$ cat config.mk
export PLATFORM = ihp-sg13g2
export DESIGN_NAME = io_stall_ctrl_flat
export DESIGN_NICKNAME = d
export VERILOG_FILES = /design/src/rtl/io_stall_ctrl_if.sv /design/src/rtl/io_stall_ctrl.sv /design/src/flat_wrapper.sv
export SDC_FILE = /design/constraint.sdc
export NUM_CORES = 1
export LEC_CHECK = 0
export ABC_AREA = 1
export BUFFER_PORTS_ARGS = -buffer_cell sg13g2_buf_2
export CAP_MARGIN = 0
export CORE_UTILIZATION = 52
export CTS_BUF_LIST = sg13g2_buf_8
export CTS_CLUSTER_SIZE = 4
export DETAILED_ROUTE_END_ITERATION = 16
export PLACE_DENSITY = 0.84
export SETUP_SLACK_MARGIN = 0.2
export SLEW_MARGIN = 10
export SYNTH_ARGS = -nofsm -noshare
export SYNTH_HDL_FRONTEND = slang
export SYNTH_SLANG_ARGS = --single-unit
$ cat constraint.sdc
create_clock -name clk -period 2.3 [get_ports clk]
set_clock_uncertainty 0.15 [all_clocks]
set_input_delay 0.46 -clock clk [delete_from_list [all_inputs] [get_ports clk]]
set_output_delay 0.46 -clock clk [all_outputs]
set_load 0.005 [all_outputs]
$ cat src/rtl/io_stall_ctrl_if.sv
// Bundles the io_stall_ctrl handshake signals: decoder strobes and board I/O
// coming in, and PC/register-file/display control going out.
//   master : control unit / board side, drives the strobes and I/O words
//   slave  : io_stall_ctrl, drives pc_en, the IN write-back and the display latch
interface io_stall_ctrl_if #(
  parameter int DATA_W = 32,
  parameter int CNT_W  = 16
);
  logic              inop;
  logic              outop;
  logic              sleep;
  logic [DATA_W-1:0] in_data;
  logic              in_valid;
  logic [DATA_W-1:0] out_data;
  logic              resume;
  logic              pc_en;
  logic              in_ack;
  logic              rd_we;
  logic [DATA_W-1:0] rd_data;
  logic [DATA_W-1:0] out_reg;
  logic              out_valid;
  logic              halted;
  logic [CNT_W-1:0]  stall_cycles;

  modport master (
    output inop, outop, sleep, in_data, in_valid, out_data, resume,
    input  pc_en, in_ack, rd_we, rd_data, out_reg, out_valid, halted, stall_cycles
  );

  modport slave (
    input  inop, outop, sleep, in_data, in_valid, out_data, resume,
    output pc_en, in_ack, rd_we, rd_data, out_reg, out_valid, halted, stall_cycles
  );
endinterface

$ cat src/rtl/io_stall_ctrl.sv
// Stall sequencer for the IN, OUT and STOP instructions.
//   IN   : hold the PC until an input word arrives, then write it back.
//   OUT  : latch the value onto the display and hold the PC OUT_HOLD_CYC cycles.
//   STOP : park the core until a resume pulse.
// Ports:
//   clk  : system clock, rising edge
//   rst  : synchronous active-high reset
//   bus  : io_stall_ctrl_if slave (decoder strobes, I/O words, pc_en,
//          rd_we/rd_data, out_reg/out_valid, halted, stall_cycles)
module io_stall_ctrl #(
  parameter int DATA_W       = 32,
  parameter int OUT_HOLD_CYC = 4,
  parameter int CNT_W        = 16
) (
  input  logic           clk,
  input  logic           rst,
  io_stall_ctrl_if.slave bus
);

  localparam int HOLD_W = (OUT_HOLD_CYC > 1) ? $clog2(OUT_HOLD_CYC) : 1;

  typedef enum logic [2:0] {
    S_RUN      = 3'd0,
    S_WAIT_IN  = 3'd1,
    S_IN_WB    = 3'd2,
    S_OUT_HOLD = 3'd3,
    S_HALT     = 3'd4
  } state_t;

  state_t            r_state;
  state_t            w_next;
  logic [HOLD_W-1:0] r_cnt;
  logic [DATA_W-1:0] r_rd_data;
  logic [DATA_W-1:0] r_out_reg;
  logic              r_in_ack;
  logic              r_out_valid;
  logic [CNT_W-1:0]  r_stall;

  logic w_pc_en;
  logic w_rd_we;
  logic w_halted;
  logic w_capture_in;
  logic w_load_out;

  always_comb begin
    w_next       = r_state;
    w_pc_en      = 1'b1;
    w_rd_we      = 1'b0;
    w_halted     = 1'b0;
    w_capture_in = 1'b0;
    w_load_out   = 1'b0;
    case (r_state)
      S_RUN: begin
        w_pc_en = ~(bus.inop | bus.outop | bus.sleep);
        if (bus.sleep) begin
          w_next = S_HALT;
        end else if (bus.inop) begin
          w_next = S_WAIT_IN;
        end else if (bus.outop) begin
          w_load_out = 1'b1;
          w_next     = S_OUT_HOLD;
        end
      end
      S_WAIT_IN: begin
        w_pc_en = 1'b0;
        if (bus.in_valid) begin
          w_capture_in = 1'b1;
          w_next       = S_IN_WB;
        end
      end
      S_IN_WB: begin
        w_rd_we = 1'b1;
        w_next  = S_RUN;
      end
      S_OUT_HOLD: begin
        // The RUN detect cycle is the first stalled cycle, so the counter
        // starts at OUT_HOLD_CYC-1 and the PC is released when it reaches 0.
        w_pc_en = (r_cnt == '0);
        if (r_cnt == '0) w_next = S_RUN;
      end
      S_HALT: begin
        w_halted = 1'b1;
        w_pc_en  = bus.resume;
        if (bus.resume) w_next = S_RUN;
      end
      default: w_next = S_RUN;
    endcase
  end

  always_ff @(posedge clk) begin
    if (rst) begin
      r_state     <= S_RUN;
      r_cnt       <= '0;
      r_rd_data   <= '0;
      r_out_reg   <= '0;
      r_in_ack    <= 1'b0;
      r_out_valid <= 1'b0;
      r_stall     <= '0;
    end else begin
      r_state     <= w_next;
      r_in_ack    <= w_capture_in;
      r_out_valid <= w_load_out;
      if (w_capture_in) r_rd_data <= bus.in_data;
      if (w_load_out) begin
        r_out_reg <= bus.out_data;
        r_cnt     <= HOLD_W'(OUT_HOLD_CYC - 1);
      end else if (r_state == S_OUT_HOLD && r_cnt != '0) begin
        r_cnt <= r_cnt - HOLD_W'(1);
      end
      if (!w_pc_en && r_stall != '1) r_stall <= r_stall + CNT_W'(1);
    end
  end

  assign bus.pc_en        = w_pc_en;
  assign bus.rd_we        = w_rd_we;
  assign bus.halted       = w_halted;
  assign bus.in_ack       = r_in_ack;
  assign bus.rd_data      = r_rd_data;
  assign bus.out_reg      = r_out_reg;
  assign bus.out_valid    = r_out_valid;
  assign bus.stall_cycles = r_stall;

endmodule

$ cat src/flat_wrapper.sv
// flat-port wrapper written by rule: the top's interface ports become plain ports
module io_stall_ctrl_flat 
#(
  parameter int DATA_W       = 32,
  parameter int OUT_HOLD_CYC = 4,
  parameter int CNT_W        = 16
)
  (clk, rst, bus_inop, bus_outop, bus_sleep, bus_in_data, bus_in_valid, bus_out_data, bus_resume, bus_pc_en, bus_in_ack, bus_rd_we, bus_rd_data, bus_out_reg, bus_out_valid, bus_halted, bus_stall_cycles);
  io_stall_ctrl_if #(.DATA_W(DATA_W), .CNT_W(CNT_W)) bus_i ();
  input  logic clk;
  input  logic rst;
  input wire logic [$bits(bus_i.inop)-1:0] bus_inop;
  input wire logic [$bits(bus_i.outop)-1:0] bus_outop;
  input wire logic [$bits(bus_i.sleep)-1:0] bus_sleep;
  input wire logic [$bits(bus_i.in_data)-1:0] bus_in_data;
  input wire logic [$bits(bus_i.in_valid)-1:0] bus_in_valid;
  input wire logic [$bits(bus_i.out_data)-1:0] bus_out_data;
  input wire logic [$bits(bus_i.resume)-1:0] bus_resume;
  output wire logic [$bits(bus_i.pc_en)-1:0] bus_pc_en;
  output wire logic [$bits(bus_i.in_ack)-1:0] bus_in_ack;
  output wire logic [$bits(bus_i.rd_we)-1:0] bus_rd_we;
  output wire logic [$bits(bus_i.rd_data)-1:0] bus_rd_data;
  output wire logic [$bits(bus_i.out_reg)-1:0] bus_out_reg;
  output wire logic [$bits(bus_i.out_valid)-1:0] bus_out_valid;
  output wire logic [$bits(bus_i.halted)-1:0] bus_halted;
  output wire logic [$bits(bus_i.stall_cycles)-1:0] bus_stall_cycles;
  assign bus_i.inop = bus_inop;
  assign bus_i.outop = bus_outop;
  assign bus_i.sleep = bus_sleep;
  assign bus_i.in_data = bus_in_data;
  assign bus_i.in_valid = bus_in_valid;
  assign bus_i.out_data = bus_out_data;
  assign bus_i.resume = bus_resume;
  assign bus_pc_en = bus_i.pc_en;
  assign bus_in_ack = bus_i.in_ack;
  assign bus_rd_we = bus_i.rd_we;
  assign bus_rd_data = bus_i.rd_data;
  assign bus_out_reg = bus_i.out_reg;
  assign bus_out_valid = bus_i.out_valid;
  assign bus_halted = bus_i.halted;
  assign bus_stall_cycles = bus_i.stall_cycles;
  io_stall_ctrl #(.DATA_W(DATA_W), .OUT_HOLD_CYC(OUT_HOLD_CYC), .CNT_W(CNT_W)) u_core (.clk(clk), .rst(rst), .bus(bus_i));
endmodule
==> results by group, run 1 <==
Logic synthesis
  • Main combinational cell family by area after synthesis: compound AO/OA/AOI/OAI gates
  • Sequential area share after synthesis: 0.5980
  • Library cells used by synthesis: 20
  • YS warnings: 1
  • Synth Register Bits: 87
  • Syn_area_per_cell: 16.16 um^2
  • XOR/XNOR share of the synthesized area: 0.01018
  • Mapped Cells: 441
  • Simple-gate share of the synthesized area: 0.09063
  • Complex-gate fraction of the synthesized area: 0.1991
  • Cell area after synthesis: 7127 um^2
  • Proportion of synthesized area in mux cells: 0

Critical path
  • Worst Path Max Fanout: 6
  • Top delay family on crit path: simple AND/OR/NAND/NOR gates
  • Crit path cell chain: nand2_2 -> nor3_2 -> nand4_1 -> nor3_2 -> nand3_1 -> nor3_2 -> nand3_1 -> buf_4 -> buf_1 -> nand3_1 -> nand2_1 -> nor2_1
  • Crit end category: flip-flop
  • Crit path buf inv count: 2
  • CP peak stage delay: 0.23 ns
  • CP Data Arrival Time: 1.89 ns
  • Crit path max-delay cell type: dfrbpq_1
  • CP Launch Type: flip-flop
  • Required time worst endpoint: 2.24 ns
  • Crit path kind: reg -> reg

Outcome
  • Status: finished with violations
  • Violated checks: max-fanout violations

Floorplanning
  • Core area: 13230 um^2
  • Tap cells: 0
  • Die ar.: 23130 um^2
  • Initial Util: 0.5388
  • Site Rows: 30
  • DIE WIDTH: 152.1 um
  • Die Ht: 152.1 um
  • Num ports: 156

Job
  • Max Cap Viol: 0

Final layout
  • Share of layout cells above drive strength 1: 0.2486
  • Area delta synth->final: 36.63%
  • Filler instances: 620
  • Post-Layout Cell Count: 728
  • Fin nets: 792
  • Antenna Cells: 0
  • Commonest non-fill, non-tap cell in the layout: buf_2
  • Most frequent cells in the layout: buf_2 (157), inv_1 (99), dfrbpq_1 (87), tiehi (87), a21oi_1 (86)

GRT
  • Largest net degree at the start of global routing: 17
  • First-pass GRT wire length: 24050 um
  • Number of global-route vias before repair: 3665
  • Global route total overflow: 0
  • Initial antenna violation count: 0
  • Gr usage total: 0.09154

STA
  • Period utilization: 0.8451
  • RSZ-0062 raised after global routing: no
  • Final Hold Violating Endpoints: 0
  • # setup viols final: 0
  • Max Slew Vio Count: 0
  • F_max: 514.5 MHz
  • Setup TNS: 0 ns
  • Min Tclk post-route: 1.944 ns
  • Worst-Margin Slew: 0.2440 ns
  • Max-fanout violation count: 1
  • Max_slew headroom: 0.9027

CTS
  • Worst-Skew Late Latency: 0.22 ns
  • CTS tree: done
  • Total CTS buffers: 17
  • Clk slew on worst S/H paths: 0.03 ns
  • Clk buf depth: 2
  • Post-CTS Resized: 0
  • Clock Sinks: 87
  • CTS root buffer: buf_8
  • H-Tree Depth: 4

Placement
  • Cells after DPL: 700
  • HPWL Detailed: 12910 um
  • Port bufs: 155
  • RePlAce Congestion: 0.5805

Pwr
  • Worst VDD drop: 4.264 mV
  • Total power: 3.610 mW
  • Pwr/cell area: 370.7 nW/um^2
  • Lkg Pwr: 275.3 nW

Detailed routing
  • DR vias: 3719
  • WL per Instance: 21.43 um
  • Average vias per placed instance: 5.109
  • Wire length after detailed routing: 15600 um
  • DR pass1 iterations: 4
  • Drt drc: 0
  • DRT iter0 DRCs: 215
  • Antenna Nets Post-Route: 0

Hold path
  • Tightest Hold Check Type: reg -> reg
[metal layers]
layer	track usage	vias up	wire length (um)
Metal1	-	1972	-
Metal2	0.2500	1653	8745
Metal3	0.1288	92	6165
Metal4	0.002749	2	684
Metal5	0	-	3
[cell type report]
cell class	count	area, um^2	share of cell area
sequential	87	4262	0.4377
multi-input combinational	237	2137	0.2195
timing repair buffer	201	1767	0.1815
tie	87	631.4	0.06484
inverter	90	489.9	0.05031
clock buffer	17	401.0	0.04118
clock inverter	9	48.99	0.005031
[cell usage after synthesis, drive strengths merged]
cell / n / share of area
a22oi: 2 / 0.0030
inv: 90 / 0.069
o21ai: 68 / 0.087
nor2b: 6 / 0.0076
nor3: 11 / 0.017
nand2: 32 / 0.034
nand3: 13 / 0.017
nor4: 1 / 0.0015
dfrbpq: 87 / 0.60
nand4: 2 / 0.0031
xnor2: 5 / 0.010
a21oi: 86 / 0.11
nor2: 11 / 0.011
buf: 26 / 0.032
tiehi: 1 / 0.0010
[final timing paths]
kind | end | slack, ns | start | depth (start not counted)
worst max-delay path | u_core.bus.stall_cycles[4]$_SDFFE_PP0P_ | 0.36 | u_core.bus.stall_cycles[0]$_SDFFE_PP0P_ | 12
worst min-delay path | u_core.bus.out_reg[2]$_SDFFE_PP0P_ | 0.13 | u_core.bus.out_reg[2]$_SDFFE_PP0P_ | 2
worst max register to register | u_core.bus.stall_cycles[4]$_SDFFE_PP0P_ | 0.36 | u_core.bus.stall_cycles[0]$_SDFFE_PP0P_ | 12
worst min register to register | u_core.bus.out_reg[2]$_SDFFE_PP0P_ | 0.13 | u_core.bus.out_reg[2]$_SDFFE_PP0P_ | 2
[tightest hold or removal path: cells and delay by family, from the launching register on]
family	cells	cell delay, ns
AOI/OAI and AO/OA	1	0.05
DFF	1	0.17
buffers and inverters	1	0.03
[cell families after synthesis]
family	count (synthesis)
AOI/OAI and AO/OA	156
and+or+nand+nor	76
other	1
DFF	87
buffers and inverters	116
xor gates and xnor gates	5
[timing repair]
action                     in CTS  in global routing
setup buffers                   0                  2
setup endpoints to repair       0                  8
hold endpoints to repair        0                  0
hold buffers                    0                  0
[metrics by stage]
| step | util | hold WS [ns] | setup slack [ns] | instance area [um^2] |
|---|---|---|---|---|
| 4_1_cts | 0.7346 | 0.1365 | 0.2705 | 9716 |
| 6_report | 0.7362 | 0.1333 | 0.3563 | 9738 |
| 5_1_grt | 0.7362 | 0.1518 | 0.1917 | 9738 |
| 3_5_place_dp | 0.7005 | 0.1275 | 0.3351 | 9266 |
| 3_3_place_gp | 0.7005 | 0.1233 | 0.4607 | 9266 |
| 2_1_floorplan | - | 0.1225 | 0.6709 | 7751 |
[power by group]
part	switching, mW	internal, mW	total (mW)
combinational	0.228	0.178	0.406
clock	0.380	0.549	0.930
sequential	0.0499	2.22	2.27
(Power assumes the default switching activity.)
==> run 2: changes to the inputs <==
--- a/config.mk
+++ b/config.mk
@@ -5,14 +5,14 @@
 export SDC_FILE = /design/constraint.sdc
 export NUM_CORES = 1
 export LEC_CHECK = 0
-export ABC_AREA = 1
+export ABC_AREA = 0
 export BUFFER_PORTS_ARGS = -buffer_cell sg13g2_buf_2
 export CAP_MARGIN = 0
-export CORE_UTILIZATION = 52
+export CORE_UTILIZATION = 47
 export CTS_BUF_LIST = sg13g2_buf_8
 export CTS_CLUSTER_SIZE = 4
 export DETAILED_ROUTE_END_ITERATION = 16
-export PLACE_DENSITY = 0.84
+export PLACE_DENSITY = 0.8
 export SETUP_SLACK_MARGIN = 0.2
 export SLEW_MARGIN = 10
 export SYNTH_ARGS = -nofsm -noshare
==> constraint.sdc (replaced) <==
create_clock -name clk -period 1.65 [get_ports clk]
set_clock_uncertainty 0.15 [all_clocks]
set_input_delay 0.33 -clock clk [delete_from_list [all_inputs] [get_ports clk]]
set_output_delay 0.33 -clock clk [all_outputs]
set_load 0.005 [all_outputs]
==> run 2 against run 1 <==
Against the previous run: the run still ends with max-fanout violations unresolved; register-to-register slack lost 0.16 ns; sequential share of layout area shrank 1.5 points; power grew 33%; via count grew 0.51%; critical path depth shrank 7; first-iteration DRC count shrank 40%; final area grew 3.9%; core utilization shrank 6.1 points; clock-buffer cell count is the same; wire length grew 5.5%; die area grew 9.8%; critical path type is now reg -> out; largest cell class unchanged.
==> results by group, run 2 <==
Logic synthesis
  • Cell area after synthesis: 7267 um^2
  • Library cells used by synthesis: 30
  • Synth Register Bits: 87
  • Area contributors post-synth: dfrbpq_1 (59%), nand2_1 (14%), a21oi_1 (9.2%)
  • Count leader, synth: nand2_1
  • Post-synth top cells: nand2_1 (137), dfrbpq_1 (87), a21oi_1 (74), buf_1 (24), nor2_1 (23)
  • Syn_area_per_cell: 16.86 um^2
  • Sequential area share after synthesis: 0.5865
  • Top FF cell, synth: dfrbpq_1
  • Mapped Cells: 431
  • Share of the synthesized area in the top cell type: 0.5865
  • Cell taking the most area after synthesis: dfrbpq_1
  • YS warnings: 1

Critical path
  • Worst Setup SP: u_core.r_state[1]$_SDFFE_PP0P_
  • CP peak stage delay: 0.26 ns
  • FF-to-FF End: u_core.bus.stall_cycles[8]$_SDFFE_PP0P_
  • Required time worst endpoint: 1.17 ns
  • Reg2Reg Setup Slack: 0.20 ns
  • Top delay family on crit path: compound AO/OA/AOI/OAI gates
  • Crit end category: output port
  • FF-to-FF path depth: 6
  • CP Data Arrival Time: 0.98 ns
  • Worst Path Max Fanout: 8
  • Crit path cell chain: inv_1 -> a221oi_1 -> nor2_2 -> inv_1 -> buf_2
  • Crit path max-delay cell type: a221oi_1
  • Crit path kind: reg -> out
  • CP Launch Type: flip-flop
  • Crit path top cell by count: inv_1
  • Crit path buf inv count: 3
  • Worst r2r src: u_core.r_state[0]$_SDFFE_PP0P_

GRT
  • Gr usage total: 0.08671
  • Global route total overflow: 0
  • Largest net degree at the start of global routing: 17
  • Initial antenna violation count: 0
  • First-pass GRT wire length: 25360 um
  • Number of global-route vias before repair: 3818

Final layout
  • Post-route cell area: 10120 um^2
  • Antenna Cells: 0
  • Commonest non-fill, non-tap cell in the layout: buf_2
  • Area delta synth->final: 39.20%
  • Filler instances: 734
  • Share of layout cells above drive strength 1: 0.2846
  • Fin nets: 802
  • Most frequent cells in the layout: buf_2 (163), nand2_1 (135), tiehi (87), dfrbpq_1 (81), a21oi_1 (72)
  • Register area: 4273 um^2
  • Multi-input logic area: 2762 um^2

Pwr
  • P_int: 3.979 mW
  • Total power: 4.799 mW
  • Worst VDD drop: 9.766 mV
  • Comb pwr share: 0.097
  • Pwr/cell area: 474.5 nW/um^2
  • Net Sw Frac: 0.1708
  • Seq pwr share: 0.631
  • Clock power frac: 0.272
  • Lkg Pwr: 361.7 nW
  • Net load switching power: 0.8199 mW

STA
  • Max Slew Vio Count: 0
  • Max_slew headroom: 0.8835
  • RSZ-0062 raised after global routing: yes
  • Final Hold Violating Endpoints: 0
  • Period utilization: 0.8823
  • Max-fanout violation count: 1
  • # setup viols final: 0
  • Setup TNS: 0 ns
  • Min Tclk post-route: 1.456 ns
  • Worst-Margin Slew: 0.2921 ns
  • F_max: 686.9 MHz
  • Final worst setup slack: 0.1942 ns

Detailed routing
  • Metal4 Wirelength: 397 um
  • Average vias per placed instance: 5.065
  • DRT iter0 DRCs: 128
  • Antenna Nets Post-Route: 0
  • Metal3 wire len: 7302 um
  • DR pass1 iterations: 4
  • Metal2 Wirelength: 8758 um
  • Wire length after detailed routing: 16460 um
  • Drt drc: 0
  • WL per Instance: 22.30 um
  • DR vias: 3738

Hold path
  • WHS Endpoint: u_core.bus.out_reg[4]$_SDFFE_PP0P_
  • Tightest Hold Check Type: in -> reg
  • Worst Hold Depth: 3
  • Hold_sp: bus_out_data[4]

Floorplanning
  • Site Rows: 32
  • Tap cells: 0
  • Initial Util: 0.4851
  • Core area: 14980 um^2
  • DIE WIDTH: 159.3 um
  • Die ar.: 25390 um^2
  • Die Ht: 159.3 um
  • Num ports: 156

CTS
  • CTS Hold Bufs: 0
  • Clk slew on worst S/H paths: 0.03 ns
  • CTS root buffer: buf_8
  • Worst-Skew Late Latency: 0.22 ns
  • H-Tree Depth: 4
  • Total CTS buffers: 17
  • CTS tree: done
  • Clk buf depth: 2
  • Clock Sinks: 87

Job
  • Max Cap Viol: 0

Placement
  • RePlAce Congestion: 0.5636
  • Post-place setup slack: 0.06575 ns
  • Placed Area: 9413 um^2
  • Port bufs: 155
  • HPWL Detailed: 13250 um

Outcome
  • Status: finished with violations
  • Violated checks: max-fanout violations
-- run 2: tightest hold or removal path: cells and delay by family --
family	cells	cell delay, ns
AO/OA/AOI/OAI	1	0.05
AND/OR/NAND/NOR	1	0.03
buffers and inverters	1	0.06
-- run 2: cell type report --
class | instances | share of cell area
sequential | 87 | 0.4224
multi-input combinational | 308 | 0.2730
timing repair buffer | 222 | 0.1934
tie | 87 | 0.06242
clock buffer | 17 | 0.03964
clock inverter | 9 | 0.004843
inverter | 8 | 0.004305
-- run 2: metrics by stage --
step	util	cells	hold WS (ns)
6_report	0.6753	738	0.1261
3_5_place_dp	0.6284	688	0.1375
5_1_grt	0.6753	738	0.1011
4_1_cts	0.6646	721	0.1123
3_3_place_gp	0.6284	688	0.1338
2_1_floorplan	-	517	0.1353
-- run 2: cells by family (layout without fill, tap and decap cells) --
| kind of cell | after synthesis | count (layout) | share of synthesized area |
|---|---|---|---|
| and+or+nand+nor | 215 | 215 | 0.2437 |
| DFF | 87 | 87 | 0.5865 |
| AOI/OAI and AO/OA | 83 | 83 | 0.1054 |
| buffers and inverters | 35 | 256 | 0.03845 |
| muxes | 10 | 10 | 0.02497 |
| other | 1 | 87 | 0.0009988 |
-- run 2: how the worst max path moves through the flow --
stage | depth (start not counted) | slack [ns] | to
2_1_floorplan | 6 | 0.27 | u_core.bus.stall_cycles[8]$_SDFFE_PP0P_
3_3_place_gp | 6 | 0.13 | u_core.bus.stall_cycles[8]$_SDFFE_PP0P_
3_5_place_dp | 7 | 0.07 | u_core.bus.out_reg[22]$_SDFFE_PP0P_
4_1_cts | 6 | 0.19 | bus_pc_en
5_1_grt | 5 | 0.1 | bus_pc_en
6_report | 5 | 0.19 | bus_pc_en
-- run 2: per-layer routing --
layer | up-vias | track usage | share of wire
Metal4 | 0 | 0.001421 | 0.024
Metal3 | 53 | 0.1394 | 0.44
Metal1 | 2026 | - | -
Metal5 | - | 0 | 0
Metal2 | 1659 | 0.2151 | 0.53
-- run 2: timing repair --
action,4_1_cts,5_1_grt
setup endpoints to repair,34,42
setup buffers,7,17
resized for setup,12,10
pin swaps,6,11
cloned,0,0
-- run 2: power groups by stage --
stage,sequential (mW),combinational [mW],clock [mW]
floorplan,3.05,0.205,0
CTS,3.03,0.424,1.34
global placement,3.05,0.389,0
finish,3.03,0.466,1.30
detailed placement,3.06,0.402,0
global route,3.04,0.517,1.43
==> run 3: changes to the inputs <==
--- a/config.mk
+++ b/config.mk
@@ -13,6 +13,7 @@
 export CTS_CLUSTER_SIZE = 4
 export DETAILED_ROUTE_END_ITERATION = 16
 export PLACE_DENSITY = 0.8
+export RECOVER_POWER = 25
 export SETUP_SLACK_MARGIN = 0.2
 export SLEW_MARGIN = 10
 export SYNTH_ARGS = -nofsm -noshare
==> run 3 against run 2 <==
Against the previous run: the run still ends with max-fanout violations unresolved; clock power about the same; power about the same; register-to-register slack worse by 0.04 ns; sequential cell count unchanged; die area unchanged; hold slack worse by 0.0025 ns; critical path depth up 1.
==> results by group, run 3 (same netlist as run 2, synthesis figures left out) <==
Final layout
  • Post-route cell area: 10040 um^2
  • Post-Layout Cell Count: 738
  • Fin nets: 802
  • Share of layout cells above drive strength 1: 0.2263
  • Fin util: 0.6701
  • Area delta synth->final: 38.13%
  • Filler instances: 765
  • Commonest non-fill, non-tap cell in the layout: nand2_1
  • Most frequent cells in the layout: nand2_1 (135), buf_2 (121), buf_1 (98), tiehi (87), dfrbpq_1 (82)
  • Antenna Cells: 0

Floorplanning
  • Tap cells: 0
  • Die Ht: 159.3 um
  • Core area: 14980 um^2
  • Initial Util: 0.4851
  • DIE WIDTH: 159.3 um
  • Die ar.: 25390 um^2
  • Site Rows: 32
  • Num ports: 156

STA
  • Min Tclk post-route: 1.494 ns
  • Max-fanout violation count: 1
  • F_max: 669.1 MHz
  • Period utilization: 0.9057
  • Max Slew Vio Count: 0
  • Worst-Margin Slew: 0.3033 ns
  • Final Hold Violating Endpoints: 0
  • # setup viols final: 0
  • Setup TNS: 0 ns
  • RSZ-0062 raised after global routing: yes
  • Max_slew headroom: 0.8790

Detailed routing
  • DR pass1 iterations: 4
  • WL per Instance: 22.27 um
  • Wire length after detailed routing: 16430 um
  • DR vias: 3764
  • Metal2 Wirelength: 8808 um
  • Drt drc: 0
  • DRT iter0 DRCs: 138
  • Metal3 wire len: 7362 um
  • Metal4 Wirelength: 262 um
  • Antenna Nets Post-Route: 0
  • Average vias per placed instance: 5.100

Critical path
  • Worst r2r src: u_core.r_state[0]$_SDFFE_PP0P_
  • Setup crit end: u_core.bus.stall_cycles[8]$_SDFFE_PP0P_
  • Worst Path Max Fanout: 8
  • CP Data Arrival Time: 1.46 ns
  • Crit path kind: reg -> reg
  • Reg2Reg Setup Slack: 0.16 ns
  • CP Launch Type: flip-flop
  • FF-to-FF path depth: 6
  • Required time worst endpoint: 1.61 ns
  • FF-to-FF End: u_core.bus.stall_cycles[8]$_SDFFE_PP0P_
  • Crit end category: flip-flop
  • Worst Setup SP: u_core.r_state[0]$_SDFFE_PP0P_

GRT
  • Gr usage total: 0.08671
  • Metal2 Use GR: 0.2151
  • Metal3 usage: 0.1394
  • Metal4 usage: 0.001421
  • Number of global-route vias before repair: 3818
  • Global route total overflow: 0
  • Initial antenna violation count: 0
  • Global route hottest layer: Metal2
  • Largest net degree at the start of global routing: 17
  • First-pass GRT wire length: 25360 um

CTS
  • Clk slew on worst S/H paths: 0.03 ns
  • Total CTS buffers: 17
  • CTS root buffer: buf_8
  • H-Tree Depth: 4
  • CTS tree: done
  • Clk buf depth: 2
  • Clock Sinks: 87
  • Worst-Skew Late Latency: 0.23 ns

Placement
  • Cells after DPL: 688
  • Port bufs: 155
  • HPWL Detailed: 13250 um
  • RePlAce Congestion: 0.5636
  • Placed Area: 9413 um^2

Pwr
  • Total power: 4.795 mW
  • Lkg Pwr: 359.9 nW
  • Pwr/cell area: 477.8 nW/um^2
  • Worst VDD drop: 9.990 mV

Outcome
  • Violated checks: max-fanout violations
  • Status: finished with violations

Job
  • Max Cap Viol: 0

Hold path
  • Tightest Hold Check Type: in -> reg
[run 3: cell count changes in the layout (fill, tap and decap cells not counted)]
cell / delta
buf_1: +42
buf_2: -42
dfrbpq_1: +1
dfrbpq_2: -1
[run 3: stage by stage]
stage | worst slack, ns | hold WS [ns]
after detailed placement | 0.06575 | 0.1375
after global routing | 0.07981 | 0.1011
final | 0.1556 | 0.1236
after CTS | 0.1943 | 0.1123
after floorplan | 0.2653 | 0.1353
after global placement | 0.1343 | 0.1338
[run 3: area by class of cell]
cell class              instances  area, um^2  area share
clock buffers                  17       401.0     0.03995
clock inverters                 9       48.99    0.004881
inverters                       8       43.55    0.004338
multi-input cells             308        2762      0.2751
flip-flops and latches         87        4271      0.4255
tie cells                      87       631.4     0.06291
repair buffers                222        1880      0.1873
[run 3: worst max-delay path, stage by stage, from the launching register on]
cell and delay (ns):
dfrbpq_1 0.22, nor2b_2 0.16, a221oi_1 0.14, buf_2 0.13, or3_2 0.24, nor4_2 0.15, mux2_1 0.18
[run 3: where the power goes]
group          switching, mW  internal, mW
combinational          0.241         0.217
clock                  0.542         0.766
sequential            0.0414          2.99
total                  0.825          3.97
[run 3: worst min path at each step]
stage / endpoint / cells past startpoint / slack, ns / from
6_report: u_core.bus.rd_data[15]$_SDFFE_PP0P_ / 3 / 0.12 / bus_in_data[15]
5_1_grt: u_core.bus.out_reg[17]$_SDFFE_PP0P_ / 3 / 0.10 / bus_out_data[17]
4_1_cts: u_core.bus.out_reg[2]$_SDFFE_PP0P_ / 3 / 0.11 / bus_out_data[2]
3_5_place_dp: u_core.bus.rd_data[8]$_SDFFE_PP0P_ / 2 / 0.14 / u_core.bus.rd_data[8]$_SDFFE_PP0P_
3_3_place_gp: u_core.bus.rd_data[14]$_SDFFE_PP0P_ / 2 / 0.13 / u_core.bus.rd_data[14]$_SDFFE_PP0P_
2_1_floorplan: u_core.bus.out_reg[0]$_SDFFE_PP0P_ / 2 / 0.14 / u_core.bus.out_reg[0]$_SDFFE_PP0P_
[run 3: routing by layer]
layer	up-vias	part of all wire
Metal2	1686	0.54
Metal4	0	0.016
Metal1	2024	-
Metal5	-	0
Metal3	54	0.45
[run 3: timing repair]
action | 4_1_cts | 5_1_grt
cloned | 0 | 0
setup buffers | 7 | 17
endpoints found under the setup margin | 34 | 42
pin swaps | 6 | 11
hold buffers | 0 | 0
resized for setup | 12 | 10
